$ cat config.mk
export PLATFORM = asap7
export DESIGN_NAME = mult_seq
export DESIGN_NICKNAME = d
export VERILOG_FILES = /design/src/rtl/mult_pkg.sv /design/src/rtl/mult_seq_booth_step.sv /design/src/rtl/mult_seq.sv
export SDC_FILE = /design/constraint.sdc
export NUM_CORES = 1
export LEC_CHECK = 0
export BUFFER_PORTS_ARGS = -buffer_cell BUFx4_ASAP7_75t_R
export CAP_MARGIN = 20
export CORE_UTILIZATION = 50
export CORNER = BC
export DETAILED_ROUTE_END_ITERATION = 8
export GPL_TIMING_DRIVEN = 0
export PLACE_DENSITY_LB_ADDON = 0.08
export REMOVE_ABC_BUFFERS = 1
export SLEW_MARGIN = 10
export SYNTH_ARGS = -nofsm -noshare
export SYNTH_HDL_FRONTEND = slang
export SYNTH_HIERARCHICAL = 1
export SYNTH_MINIMUM_KEEP_SIZE = 0
export SYNTH_SLANG_ARGS = --single-unit
$ cat constraint.sdc
# times in ps, capacitances in fF
create_clock -name clk -period 600 [get_ports clk]
set_clock_uncertainty 10 [all_clocks]
set_input_delay 30 -clock clk [delete_from_list [all_inputs] [get_ports clk]]
set_output_delay 30 -clock clk [all_outputs]
set_load 3 [all_outputs]
$ cat src/rtl/mult_pkg.sv
// mult_pkg: shared types and constants for the sequential Booth multiplier.
// Configuration macro: MULT_MULTU_EN (adds unsigned operation, one extra Booth step).
// Contents: FSM state enum, step-count helpers, counter width, Booth recode constants.
package mult_pkg;

    typedef enum logic [0:0] {
        MULT_IDLE,
        MULT_RUN
    } mult_state_e;

    localparam int unsigned MULT_WIDTH = 32;

    // Number of Booth steps for a given operand width.
    function automatic int unsigned mult_steps(input int unsigned width);
`ifdef MULT_MULTU_EN
        return width + 1;
`else
        return width;
`endif
    endfunction

    // Width of the multiplier (q) field: one extra bit when unsigned operands are supported.
    function automatic int unsigned mult_qw(input int unsigned width);
`ifdef MULT_MULTU_EN
        return width + 1;
`else
        return width;
`endif
    endfunction

    localparam int unsigned MULT_STEPS = mult_steps(MULT_WIDTH);
    localparam int unsigned MULT_CNT_W = $clog2(MULT_STEPS);

    localparam logic [1:0] BOOTH_ADD = 2'b01;
    localparam logic [1:0] BOOTH_SUB = 2'b10;

endpackage

$ cat src/rtl/mult_seq_booth_step.sv
// booth_step: one combinational radix-2 Booth step.
// Ports:
//   i_acc, i_q, i_q_m1 : current product register fields {acc, q, q_m1}
//   i_m                : multiplicand, already extended to AW bits
//   o_acc, o_q, o_q_m1 : product register after add/sub and arithmetic shift right by 1
module booth_step
    import mult_pkg::*;
#(
    parameter int unsigned AW = 33,
    parameter int unsigned QW = 32
) (
    input  logic [AW-1:0] i_acc,
    input  logic [QW-1:0] i_q,
    input  logic          i_q_m1,
    input  logic [AW-1:0] i_m,
    output logic [AW-1:0] o_acc,
    output logic [QW-1:0] o_q,
    output logic          o_q_m1
);

    logic [AW-1:0] w_sum;

    always_comb begin
        case ({i_q[0], i_q_m1})
            BOOTH_ADD: w_sum = i_acc + i_m;
            BOOTH_SUB: w_sum = i_acc - i_m;
            default:   w_sum = i_acc;
        endcase
        // Arithmetic shift of the concatenation {acc, q, q_m1}.
        o_acc  = {w_sum[AW-1], w_sum[AW-1:1]};
        o_q    = {w_sum[0], i_q[QW-1:1]};
        o_q_m1 = i_q[0];
    end

endmodule

$ cat src/rtl/mult_seq.sv
// mult_seq: sequential radix-2 Booth multiplier, one step per clock, result into Hi/Lo.
// Configuration macro: MULT_MULTU_EN (adds unsigned_op; operands get one extra bit and
// the operation takes WIDTH+1 steps for both signed and unsigned).
// Ports:
//   clk, reset        : clock, synchronous active-high reset
//   start, A, B       : request and operands, sampled only in IDLE
//   unsigned_op       : (MULT_MULTU_EN only) 1 = multu, 0 = mult
//   busy, done        : operation in flight / one-cycle completion pulse
//   Hi, Lo            : last completed product, upper and lower words
module mult_seq
    import mult_pkg::*;
#(
    parameter int unsigned WIDTH = 32
) (
    input  logic             clk,
    input  logic             reset,
    input  logic             start,
    input  logic [WIDTH-1:0] A,
    input  logic [WIDTH-1:0] B,
`ifdef MULT_MULTU_EN
    input  logic             unsigned_op,
`endif
    output logic             busy,
    output logic             done,
    output logic [WIDTH-1:0] Hi,
    output logic [WIDTH-1:0] Lo
);

    localparam int unsigned STEPS = mult_steps(WIDTH);
    localparam int unsigned QW    = mult_qw(WIDTH);
    // Accumulator carries one bit more than q so the most negative multiplicand cannot overflow.
    localparam int unsigned AW    = QW + 1;
    localparam int unsigned CW    = (STEPS > 1) ? $clog2(STEPS) : 1;

    mult_state_e   r_state, w_state_next;
    logic [AW-1:0] r_acc, w_acc_next;
    logic [QW-1:0] r_q, w_q_next;
    logic          r_q_m1, w_q_m1_next;
    logic [AW-1:0] r_m, w_m_next;
    logic [CW-1:0] r_cnt, w_cnt_next;
    logic          r_busy, w_busy_next;
    logic          r_done, w_done_next;
    logic [WIDTH-1:0] r_hi, w_hi_next;
    logic [WIDTH-1:0] r_lo, w_lo_next;

    logic [AW-1:0]      w_step_acc;
    logic [QW-1:0]      w_step_q;
    logic               w_step_q_m1;
    logic [2*WIDTH-1:0] w_prod;
    logic               w_a_ext;
    logic [AW-1:0]      w_m_ext;
    logic [QW-1:0]      w_q_ext;

`ifdef MULT_MULTU_EN
    assign w_a_ext = unsigned_op ? 1'b0 : A[WIDTH-1];
    assign w_q_ext = {(unsigned_op ? 1'b0 : B[WIDTH-1]), B};
`else
    assign w_a_ext = A[WIDTH-1];
    assign w_q_ext = B;
`endif
    assign w_m_ext = {{(AW-WIDTH){w_a_ext}}, A};

    booth_step #(
        .AW (AW),
        .QW (QW)
    ) u_booth_step (
        .i_acc  (r_acc),
        .i_q    (r_q),
        .i_q_m1 (r_q_m1),
        .i_m    (r_m),
        .o_acc  (w_step_acc),
        .o_q    (w_step_q),
        .o_q_m1 (w_step_q_m1)
    );

    // Product is the low 2*WIDTH bits of {acc, q} after the final step.
    assign w_prod = {w_step_acc[2*WIDTH-QW-1:0], w_step_q};

    always_comb begin
        w_state_next = r_state;
        w_acc_next   = r_acc;
        w_q_next     = r_q;
        w_q_m1_next  = r_q_m1;
        w_m_next     = r_m;
        w_cnt_next   = r_cnt;
        w_busy_next  = r_busy;
        w_done_next  = 1'b0;
        w_hi_next    = r_hi;
        w_lo_next    = r_lo;
        case (r_state)
            MULT_IDLE: begin
                if (start) begin
                    w_state_next = MULT_RUN;
                    w_acc_next   = '0;
                    w_q_next     = w_q_ext;
                    w_q_m1_next  = 1'b0;
                    w_m_next     = w_m_ext;
                    w_cnt_next   = '0;
                    w_busy_next  = 1'b1;
                end
            end
            MULT_RUN: begin
                w_acc_next  = w_step_acc;
                w_q_next    = w_step_q;
                w_q_m1_next = w_step_q_m1;
                w_cnt_next  = r_cnt + CW'(1);
                if (r_cnt == CW'(STEPS - 1)) begin
                    w_state_next = MULT_IDLE;
                    w_cnt_next   = '0;
                    w_busy_next  = 1'b0;
                    w_done_next  = 1'b1;
                    w_hi_next    = w_prod[2*WIDTH-1:WIDTH];
                    w_lo_next    = w_prod[WIDTH-1:0];
                end
            end
            default: begin
                w_state_next = MULT_IDLE;
                w_busy_next  = 1'b0;
            end
        endcase
    end

    always_ff @(posedge clk) begin
        if (reset) begin
            r_state <= MULT_IDLE;
            r_acc   <= '0;
            r_q     <= '0;
            r_q_m1  <= 1'b0;
            r_m     <= '0;
            r_cnt   <= '0;
            r_busy  <= 1'b0;
            r_done  <= 1'b0;
            r_hi    <= '0;
            r_lo    <= '0;
        end else begin
            r_state <= w_state_next;
            r_acc   <= w_acc_next;
            r_q     <= w_q_next;
            r_q_m1  <= w_q_m1_next;
            r_m     <= w_m_next;
            r_cnt   <= w_cnt_next;
            r_busy  <= w_busy_next;
            r_done  <= w_done_next;
            r_hi    <= w_hi_next;
            r_lo    <= w_lo_next;
        end
    end

    assign busy = r_busy;
    assign done = r_done;
    assign Hi   = r_hi;
    assign Lo   = r_lo;

endmodule

; ---- Word-level counts from Yosys, hierarchy flattened
; Cells that the tools add are included.
[classes]
add_sub_neg = 3
eq_ne = 5
mux = 17
n_bitwise = 1
reduce_logical = 4
[op_table]
columns = operator, n
row1 = one-hot mux 33 bit (2 select lines), 2
row2 = one-hot mux 32 bit (2 select lines), 1
row3 = adder 33 bit, 1
row4 = 2-to-1 mux 33 bit, 1
row5 = subtractor 33 bit, 1
row6 = 2-to-1 mux 32 bit, 1
row7 = 2-to-1 mux 5 bit, 2
row8 = one-hot mux 5 bit (2 select lines), 1
row9 = 2-to-1 mux 1 bit, 6
row10 = one-hot mux 1 bit (2 select lines), 3
row11 = AND reduction 2 bit, 3
row12 = adder 5 x 1 -> 5 bit (second input constant), 1
row13 = == test 5 bit (second input constant), 1
row14 = == test 2 x 1 -> 1 bit (second input constant), 1
row15 = == test 2 bit (second input constant), 1
row16 = inequality test 2 x 1 -> 1 bit (second input constant), 1
row17 = inequality test 2 bit (second input constant), 1
row18 = OR reduction 2 bit, 1
row19 = inverter 1 bit, 1
[totals]
reg_bits = 170
out_inout_bits = 66
word_cells = 40

; ---- Logic depth before layout (Yosys ltp)
; Gate-level depths: netlist of run 1.
[depth]
word_depth = 3
depth_mapped = 21

; ---- Cells and area by module
; The synthesis of run 1 kept the hierarchy.
[modules_own_cells]
columns = module, instances, cells_per_inst, area_each_um2, seq_area_each_um2
row1 = mult_seq, 1, 858, 109.321, 49.572
row2 = booth_step, 1, 640, 69.532, 0.000

; ---- Worst setup path before layout of run 1
; OpenSTA, ideal clock, no wires.
[synth_timing]
path_kind = register -> register
start = register r_q_m1
end = register r_acc[32]
setup_time_ps = 11.6
arrival_time_ps = 473.1
required_time_ps = 578.4
slack_ps = 105.3
stages_incl_launch_ff = 22
path_buffers = 4
cell_sequence = DFFHQNx1 > INVx1 > BUFx2 > INVx1 > NAND2x1 > BUFx2 > BUFx2 > AND2x2 > XNOR2x2 > FAx1 > NOR2x1 > AO221x1 > AND5x1 > OA211x2 > OR5x1 > AND2x4 > AND2x4 > OR5x1 > AND5x2 > BUFx2 > NAND2x1 > AOI21x1
[synth_between]
elab_chain_cells = 3
elab_cells_between_ends = 4
[synth_lines]
columns = element, line
row1 = start: declaration, mult_seq.sv:38  ; logic r_q_m1, w_q_m1_next;
row2 = start signal: assignment, mult_seq.sv:139  ; r_q_m1 <= w_q_m1_next;
row3 = == test 2 bit / == test 2 x 1 -> 1 bit (equally long branches), mult_seq_booth_step.sv:24  ; case ({i_q[0], i_q_m1})
row4 = one-hot mux 33 bit (2 select lines) (*), mult_seq_booth_step.sv:24
row5 = via w_step_acc[31], mult_seq.sv:46  ; logic [AW-1:0] w_step_acc;
row6 = one-hot mux 33 bit (2 select lines) (*), mult_seq.sv:90  ; case (r_state)
row7 = end signal: assignment, mult_seq.sv:137  ; r_acc <= w_acc_next;
row8 = end: declaration, mult_seq.sv:36  ; logic [AW-1:0] r_acc, w_acc_next;
; Mark *: on every way through the listed nets, which the timed path passes. The rest lies on a longest branch.
; A chain may end at the register's enable or synchronous reset.

; ---- Final worst setup path of run 1
[layout_timing]
start = register r_q_m1
end = register r_acc[31]
; The elaborated chain is that of the path after synthesis.

==> results of run 1 <==
stage by stage:
step,utilization [%],hold WS (ps)
floorplan,-,14.7
global placement,52.8,31.2
detailed placement,53.7,31.8
CTS,57.6,0.00793
global route,57.9,0.00246
finish,57.9,0.910
where the power goes:
part / switching, mW / total [mW] / leakage, nW / internal, mW
registers: 0.0141 / 0.463 / 27.9 / 0.449
clock network: 0.208 / 0.442 / 5.69 / 0.234
logic: 0.192 / 0.397 / 112 / 0.205
cell type report:
cell class,instances,area share [%]
clock buffer,20,2.20
tap,138,1.98
timing repair buffer,237,11.6
inverter,194,4.19
multi-input combinational,996,54.0
clock inverter,12,1.64
sequential,170,24.4
cells in the final DEF, fill, tap and decap left out, types with 44 or more instances in the layout:
| cell | netlist | layout |
|---|---|---|
| AND2x2 | 94 | 94 |
| BUFx4 | 3 | 133 |
| XNOR2x2 | 72 | 72 |
| OAI21x1 | 76 | 76 |
| NOR2x1 | 60 | 60 |
| AO21x1 | 44 | 44 |
| INVx1 | 194 | 192 |
| OR3x1 | 106 | 106 |
| NAND2x1 | 99 | 97 |
| DFFHQNx1 | 170 | 169 |
| OA211x2 | 145 | 145 |
| AOI21x1 | 48 | 48 |
| BUFx2 | 116 | 95 |
worst paths after layout:
check | start | to | slack (ps) | cells past startpoint
worst min-delay path | reset | r_acc[27] | 0.9 | 3
worst max-delay path | r_q_m1 | r_acc[31] | 45 | 17
worst min register to register | busy | busy | 32 | 1
worst max register to register | r_q_m1 | r_acc[31] | 45 | 17
worst min-delay path: cells and delay by family:
kind,cells,cell delay [ps]
compound gates,1,12
buf+inv,2,42
kinds of logic after synthesis:
group | Yosys count | share of synthesized area (%)
compound gates | 394 | 25.9
flops | 170 | 27.7
simple gates | 475 | 24.4
xor+xnor | 97 | 8.72
fa+ha+maj | 30 | 2.24
buf+inv | 332 | 11.0
state kept, by name, summed over array words and instances (netlist names):
register and count:
r_state 1, busy 1, r_acc 33, Lo 32, r_m 32, r_cnt 5, r_q 32, Hi 32
done 1, r_q_m1 1
per-layer routing:
layer / GRT usage (%) / share of wire [%] / vias up
M7: 0 / 0 / -
M4: 2.03 / 6.5 / 65
M5: 2.02 / 1.8 / 0
M3: 18.1 / 46 / 518
M1: - / - / 5287
M6: 0 / 0 / 0
M2: 24.7 / 46 / 7111
timing repair:
action	4_1_cts	5_1_grt
endpoints found under the hold margin	57	13
gates resized for setup	0	1
hold buffers	82	13
endpoints found under the setup margin	0	3
==> flow_metrics.env, run 1 <==
export IMPL_worstSetupPathType="reg -> reg"
export IMPL_drc=0
export IMPL_period_needed_ps=555
export IMPL_drtIter0Drc=308
export IMPL_hp_class="in -> reg"
export IMPL_multi_input_area_um2=110
export IMPL_start_util_pct=50.9
export IMPL_grtUsageTotal_pct=9.60
export IMPL_cp_top_family="simple AND/OR/NAND/NOR gates"
export IMPL_hold_viol_final=0
export IMPL_p_leak_nw=145
export IMPL_gp_congestion=0.540
export IMPL_crit_path_max_fanout=33
export IMPL_netlist_area_um2=179
export IMPL_cts_root_buf="BUFx4"
export IMPL_final_seq_area_um2=49.6
export IMPL_yosysMostFrequentCell="INVx1"
export IMPL_num_vias=12981
export IMPL_grt_pass1_wl_mm=5.56
export IMPL_avgSynthCellArea_um2=0.119
export IMPL_place_area_um2=189
export IMPL_drt_wl_total_mm=3.49
export IMPL_rsz0062_at_grt="no"
export IMPL_h_tree_depth=4
export IMPL_worst_path_buf_inv=2
export IMPL_critPathMaxStageDelay_ps=61
export IMPL_synth_async_sr_flop_share_pct=0
export IMPL_dp_cells=1640
export IMPL_drv_slew=0
export IMPL_crit_chain="INVx1 -> INVx1 -> NAND2x2 -> AND2x2 -> XNOR2x2 -> FAx1 -> NOR2x1 -> AO221x1 -> AND5x1 -> OA211x2 -> OR5x1 -> AND2x4 -> OA211x2 -> AOI21x1 -> AND5x2 -> NAND2x1 -> AOI21x1"
export IMPL_max_freq_mhz=1800
export IMPL_tightest_slew_ps=231
export IMPL_synth_top_area_share_pct=27.7
export IMPL_critPathSlowestCell="NAND2x2"
export IMPL_numCtsBuffers=17
export IMPL_die_h_um=20.9
export IMPL_wl_m2_mm=1.59
export IMPL_clockBufferDepth=2
export IMPL_p_total_mw=1.30
export IMPL_drive_gt1_share_pct=44.4
export IMPL_synth_cells=1498
export IMPL_status="finished clean"
export IMPL_grt_pass1_vias=11662
export IMPL_fin_tns_setup_ps=0
export IMPL_wl_m4_um=228
export IMPL_power_density_mw_per_mm2=6410
export IMPL_setup_slack_ps=45.2
export IMPL_dieArea_um2=437
export IMPL_m3_length_mm=1.60
export IMPL_cts_tree="done"
export IMPL_ios=133
export IMPL_cts_sinks=170
export IMPL_grt_max_degree=105
export IMPL_instances_no_fill=1767
export IMPL_cp_end_kind="flip-flop"
export IMPL_die_x_um=20.9
export IMPL_rows=69
export IMPL_nNetsFinal=1684
export IMPL_clk_latency_ps=66
export IMPL_area_delta_synth_final_pct=13.7
export IMPL_synth_cell_types=43
export IMPL_overflow=0
export IMPL_synth_area_leader_cell="DFFHQNx1"
export IMPL_slew_headroom_pct=27.8
export IMPL_hpwl_mm=2.49
export IMPL_synthFlopType="DFFHQNx1"
export IMPL_place_ws_ps=10.7
export IMPL_layout_worst_path_cycle_share_pct=92.5
export IMPL_ys_ff_latch=170
export IMPL_setup_viol_count_final=0
export IMPL_arrival_ps=594
export IMPL_cp_required_ps=640
export IMPL_synth_common_cells="INVx1 (194), DFFHQNx1 (170), OA211x2 (145), BUFx2 (116), OR3x1 (106)"
export IMPL_start_kind="flip-flop"
export IMPL_fillers=1965
export IMPL_wl_per_cell_um=1.97
export IMPL_synth_area_leaders="DFFHQNx1 (28%), OA211x2 (9.5%), XNOR2x2 (6.5%)"
export IMPL_cts_clk_slew_worst_paths_ps=16
export IMPL_ant_nets=0
export IMPL_n_antenna_cell=0
export IMPL_ys_seq_area_share_pct=27.7
export IMPL_core_area_um2=351
export IMPL_firstDrtPassIters=4
export IMPL_portBuffers=132
export IMPL_yosys_warnings=33
export IMPL_ir_worst_vdd_uv=2480
export IMPL_final_area_um2=203
export IMPL_drv_cap=0
export IMPL_cts_setup_buffers=0
export IMPL_drt_vias_per_instance=7.35
Note: power is estimated with default switching activity, not from simulation.
==> run 2, diff against run 1 <==
--- a/config.mk
+++ b/config.mk
@@ -5,11 +5,11 @@
 export SDC_FILE = /design/constraint.sdc
 export NUM_CORES = 1
 export LEC_CHECK = 0
-export BUFFER_PORTS_ARGS = -buffer_cell BUFx4_ASAP7_75t_R
 export CAP_MARGIN = 20
 export CORE_UTILIZATION = 50
 export CORNER = BC
 export DETAILED_ROUTE_END_ITERATION = 8
+export DONT_BUFFER_PORTS = 1
 export GPL_TIMING_DRIVEN = 0
 export PLACE_DENSITY_LB_ADDON = 0.08
 export REMOVE_ABC_BUFFERS = 1
==> run 2 against run 1 <==
Against the previous run: clock-buffer cell count stayed put; register-to-register slack worse by 5 ps; via count is 1.5% lower; sequential power hardly changed; largest power group unchanged.
==> flow_metrics.env, run 2 (synthesis gave the netlist of run 1 again) <==
export IMPL_status="finished clean"
export IMPL_p_total_mw=1.28
export IMPL_cp_required_ps=638
export IMPL_layout_common_cells="BUFx2 (199), INVx1 (192), DFFHQNx1 (169)"
export IMPL_overflow=0
export IMPL_cts_tree="done"
export IMPL_h_tree_depth=4
export IMPL_drv_cap=0
export IMPL_start_kind="flip-flop"
export IMPL_num_vias=12789
export IMPL_die_h_um=20.9
export IMPL_ant_nets=0
export IMPL_wl_per_cell_um=2.10
export IMPL_top_register="r_acc"
export IMPL_setup_slack_ps=39.7
export IMPL_highest_signal_layer="M5"
export IMPL_place_ws_ps=4.30
export IMPL_hold_viol_final=0
export IMPL_switching_share_pct=31.7
export IMPL_grt_max_degree=66
export IMPL_instances_no_fill=1736
export IMPL_drive_gt1_share_pct=43.3
export IMPL_critPathSlowestCell="NAND2x2"
export IMPL_rows=69
export IMPL_clkPwrFrac_pct=33.1
export IMPL_critPathMaxStageDelay_ps=61
export IMPL_largest_reg_flops=33
export IMPL_wl_m4_um=212
export IMPL_portBuffers=0
export IMPL_arrival_ps=598
export IMPL_cp_end_kind="flip-flop"
export IMPL_rsz0062_at_grt="no"
export IMPL_core_area_um2=351
export IMPL_max_freq_mhz=1780
export IMPL_grt_pass1_wl_mm=5.72
export IMPL_ios=133
export IMPL_layout_worst_path_cycle_share_pct=93.4
export IMPL_drtIter0Drc=220
export IMPL_drt_wl_total_mm=3.64
export IMPL_grt_pass1_vias=11626
export IMPL_period_needed_ps=560
export IMPL_slew_headroom_pct=32.2
export IMPL_worst_path_buf_inv=2
export IMPL_clk_latency_ps=70
export IMPL_seqPwrFrac_pct=36.1
export IMPL_crit_chain="INVx1 -> INVx1 -> NAND2x2 -> AND2x2 -> XNOR2x2 -> FAx1 -> NOR2x1 -> AO221x1 -> AND5x1 -> OA211x2 -> OR5x1 -> AND2x4 -> OA211x2 -> AOI21x1 -> AND5x2 -> NAND2x1 -> AOI21x1"
export IMPL_ir_worst_vdd_uv=2280
export IMPL_wl_m2_mm=1.66
export IMPL_grtUsageTotal_pct=10.0
export IMPL_drv_slew=0
export IMPL_power_density_mw_per_mm2=6560
export IMPL_cts_setup_buffers=0
export IMPL_cts_sinks=170
export IMPL_hpwl_mm=2.47
export IMPL_fin_tns_setup_ps=0
export IMPL_clockBufferDepth=2
export IMPL_dp_cells=1505
export IMPL_gp_congestion=0.535
export IMPL_hp_class="in -> reg"
export IMPL_firstDrtPassIters=4
export IMPL_worstSetupPathType="reg -> reg"
export IMPL_power_frac_comb_pct=30.9
export IMPL_numCtsBuffers=17
export IMPL_p_sw_mw=0.407
export IMPL_drt_vias_per_instance=7.37
export IMPL_crit_path_max_fanout=33
export IMPL_final_common_cell="BUFx2"
export IMPL_die_x_um=20.9
export IMPL_start_util_pct=50.9
export IMPL_area_delta_synth_final_pct=9.38
export IMPL_cts_root_buf="BUFx4"
export IMPL_tightest_slew_ps=217
export IMPL_drc=0
export IMPL_nNetsFinal=1653
export IMPL_n_antenna_cell=0
export IMPL_p_leak_nw=136
export IMPL_cp_top_family="simple AND/OR/NAND/NOR gates"
export IMPL_p_int_mw=0.876
export IMPL_dieArea_um2=437
export IMPL_cts_clk_slew_worst_paths_ps=15
export IMPL_setup_viol_count_final=0
export IMPL_m3_length_mm=1.71
-- run 2: path summary, 6_finish.rpt --
check / slack (ps) / start / end / cells past startpoint
worst max-delay path: 40 / r_q_m1 / r_acc[32] / 17
worst min-delay path: 7 / start / r_q[25] / 4
worst max register to register: 40 / r_q_m1 / r_acc[32] / 17
worst min register to register: 31 / busy / busy / 1
-- run 2: metrics by stage --
step / hold slack [ps] / util, % / instance area [um^2]
2_1_floorplan: 14.7 / - / 168
3_3_place_gp: 21.8 / 48.9 / 172
3_5_place_dp: 22.1 / 49.6 / 174
4_1_cts: 0.542 / 55.3 / 194
5_1_grt: 4.56 / 55.7 / 196
6_report: 6.89 / 55.7 / 196
-- run 2: final cells by class --
cell class                 instances  area [um^2]
inverter                         194         8.53
clock inverter                    12         2.57
multi-input combinational        996          110
tap                              138         4.02
timing repair buffer             206         16.8
clock buffer                      20         4.36
fill                            1953          155
sequential                       170         49.6
-- run 2: tightest hold or removal path: stages --
cell and delay (ps):
AND2x2 15, BUFx2 12, OR3x1 10, OA211x2 16
-- run 2: power groups by stage --
stage | logic, mW | clock network [mW] | registers (mW)
3_3_place_gp | 0.362 | 0 | 0.477
5_1_grt | 0.413 | 0.444 | 0.463
4_1_cts | 0.393 | 0.429 | 0.463
6_report | 0.396 | 0.425 | 0.463
3_5_place_dp | 0.357 | 0 | 0.477
2_1_floorplan | 0.329 | 0 | 0.475
-- run 2: repair_timing --
| item | 4_1_cts | 5_1_grt |
|---|---|---|
| endpoints found under the setup margin | 0 | 4 |
| gates resized for setup | 0 | 1 |
| hold endpoints to repair | 105 | 20 |
| hold buffers | 179 | 20 |
-- run 2: metal layers --
| metal | track usage, % | vias up |
|---|---|---|
| M5 | 1.93 | 0 |
| M1 | - | 5224 |
| M4 | 2.06 | 65 |
| M6 | 0 | 0 |
| M7 | 0 | - |
| M3 | 19.7 | 448 |
| M2 | 24.9 | 7052 |
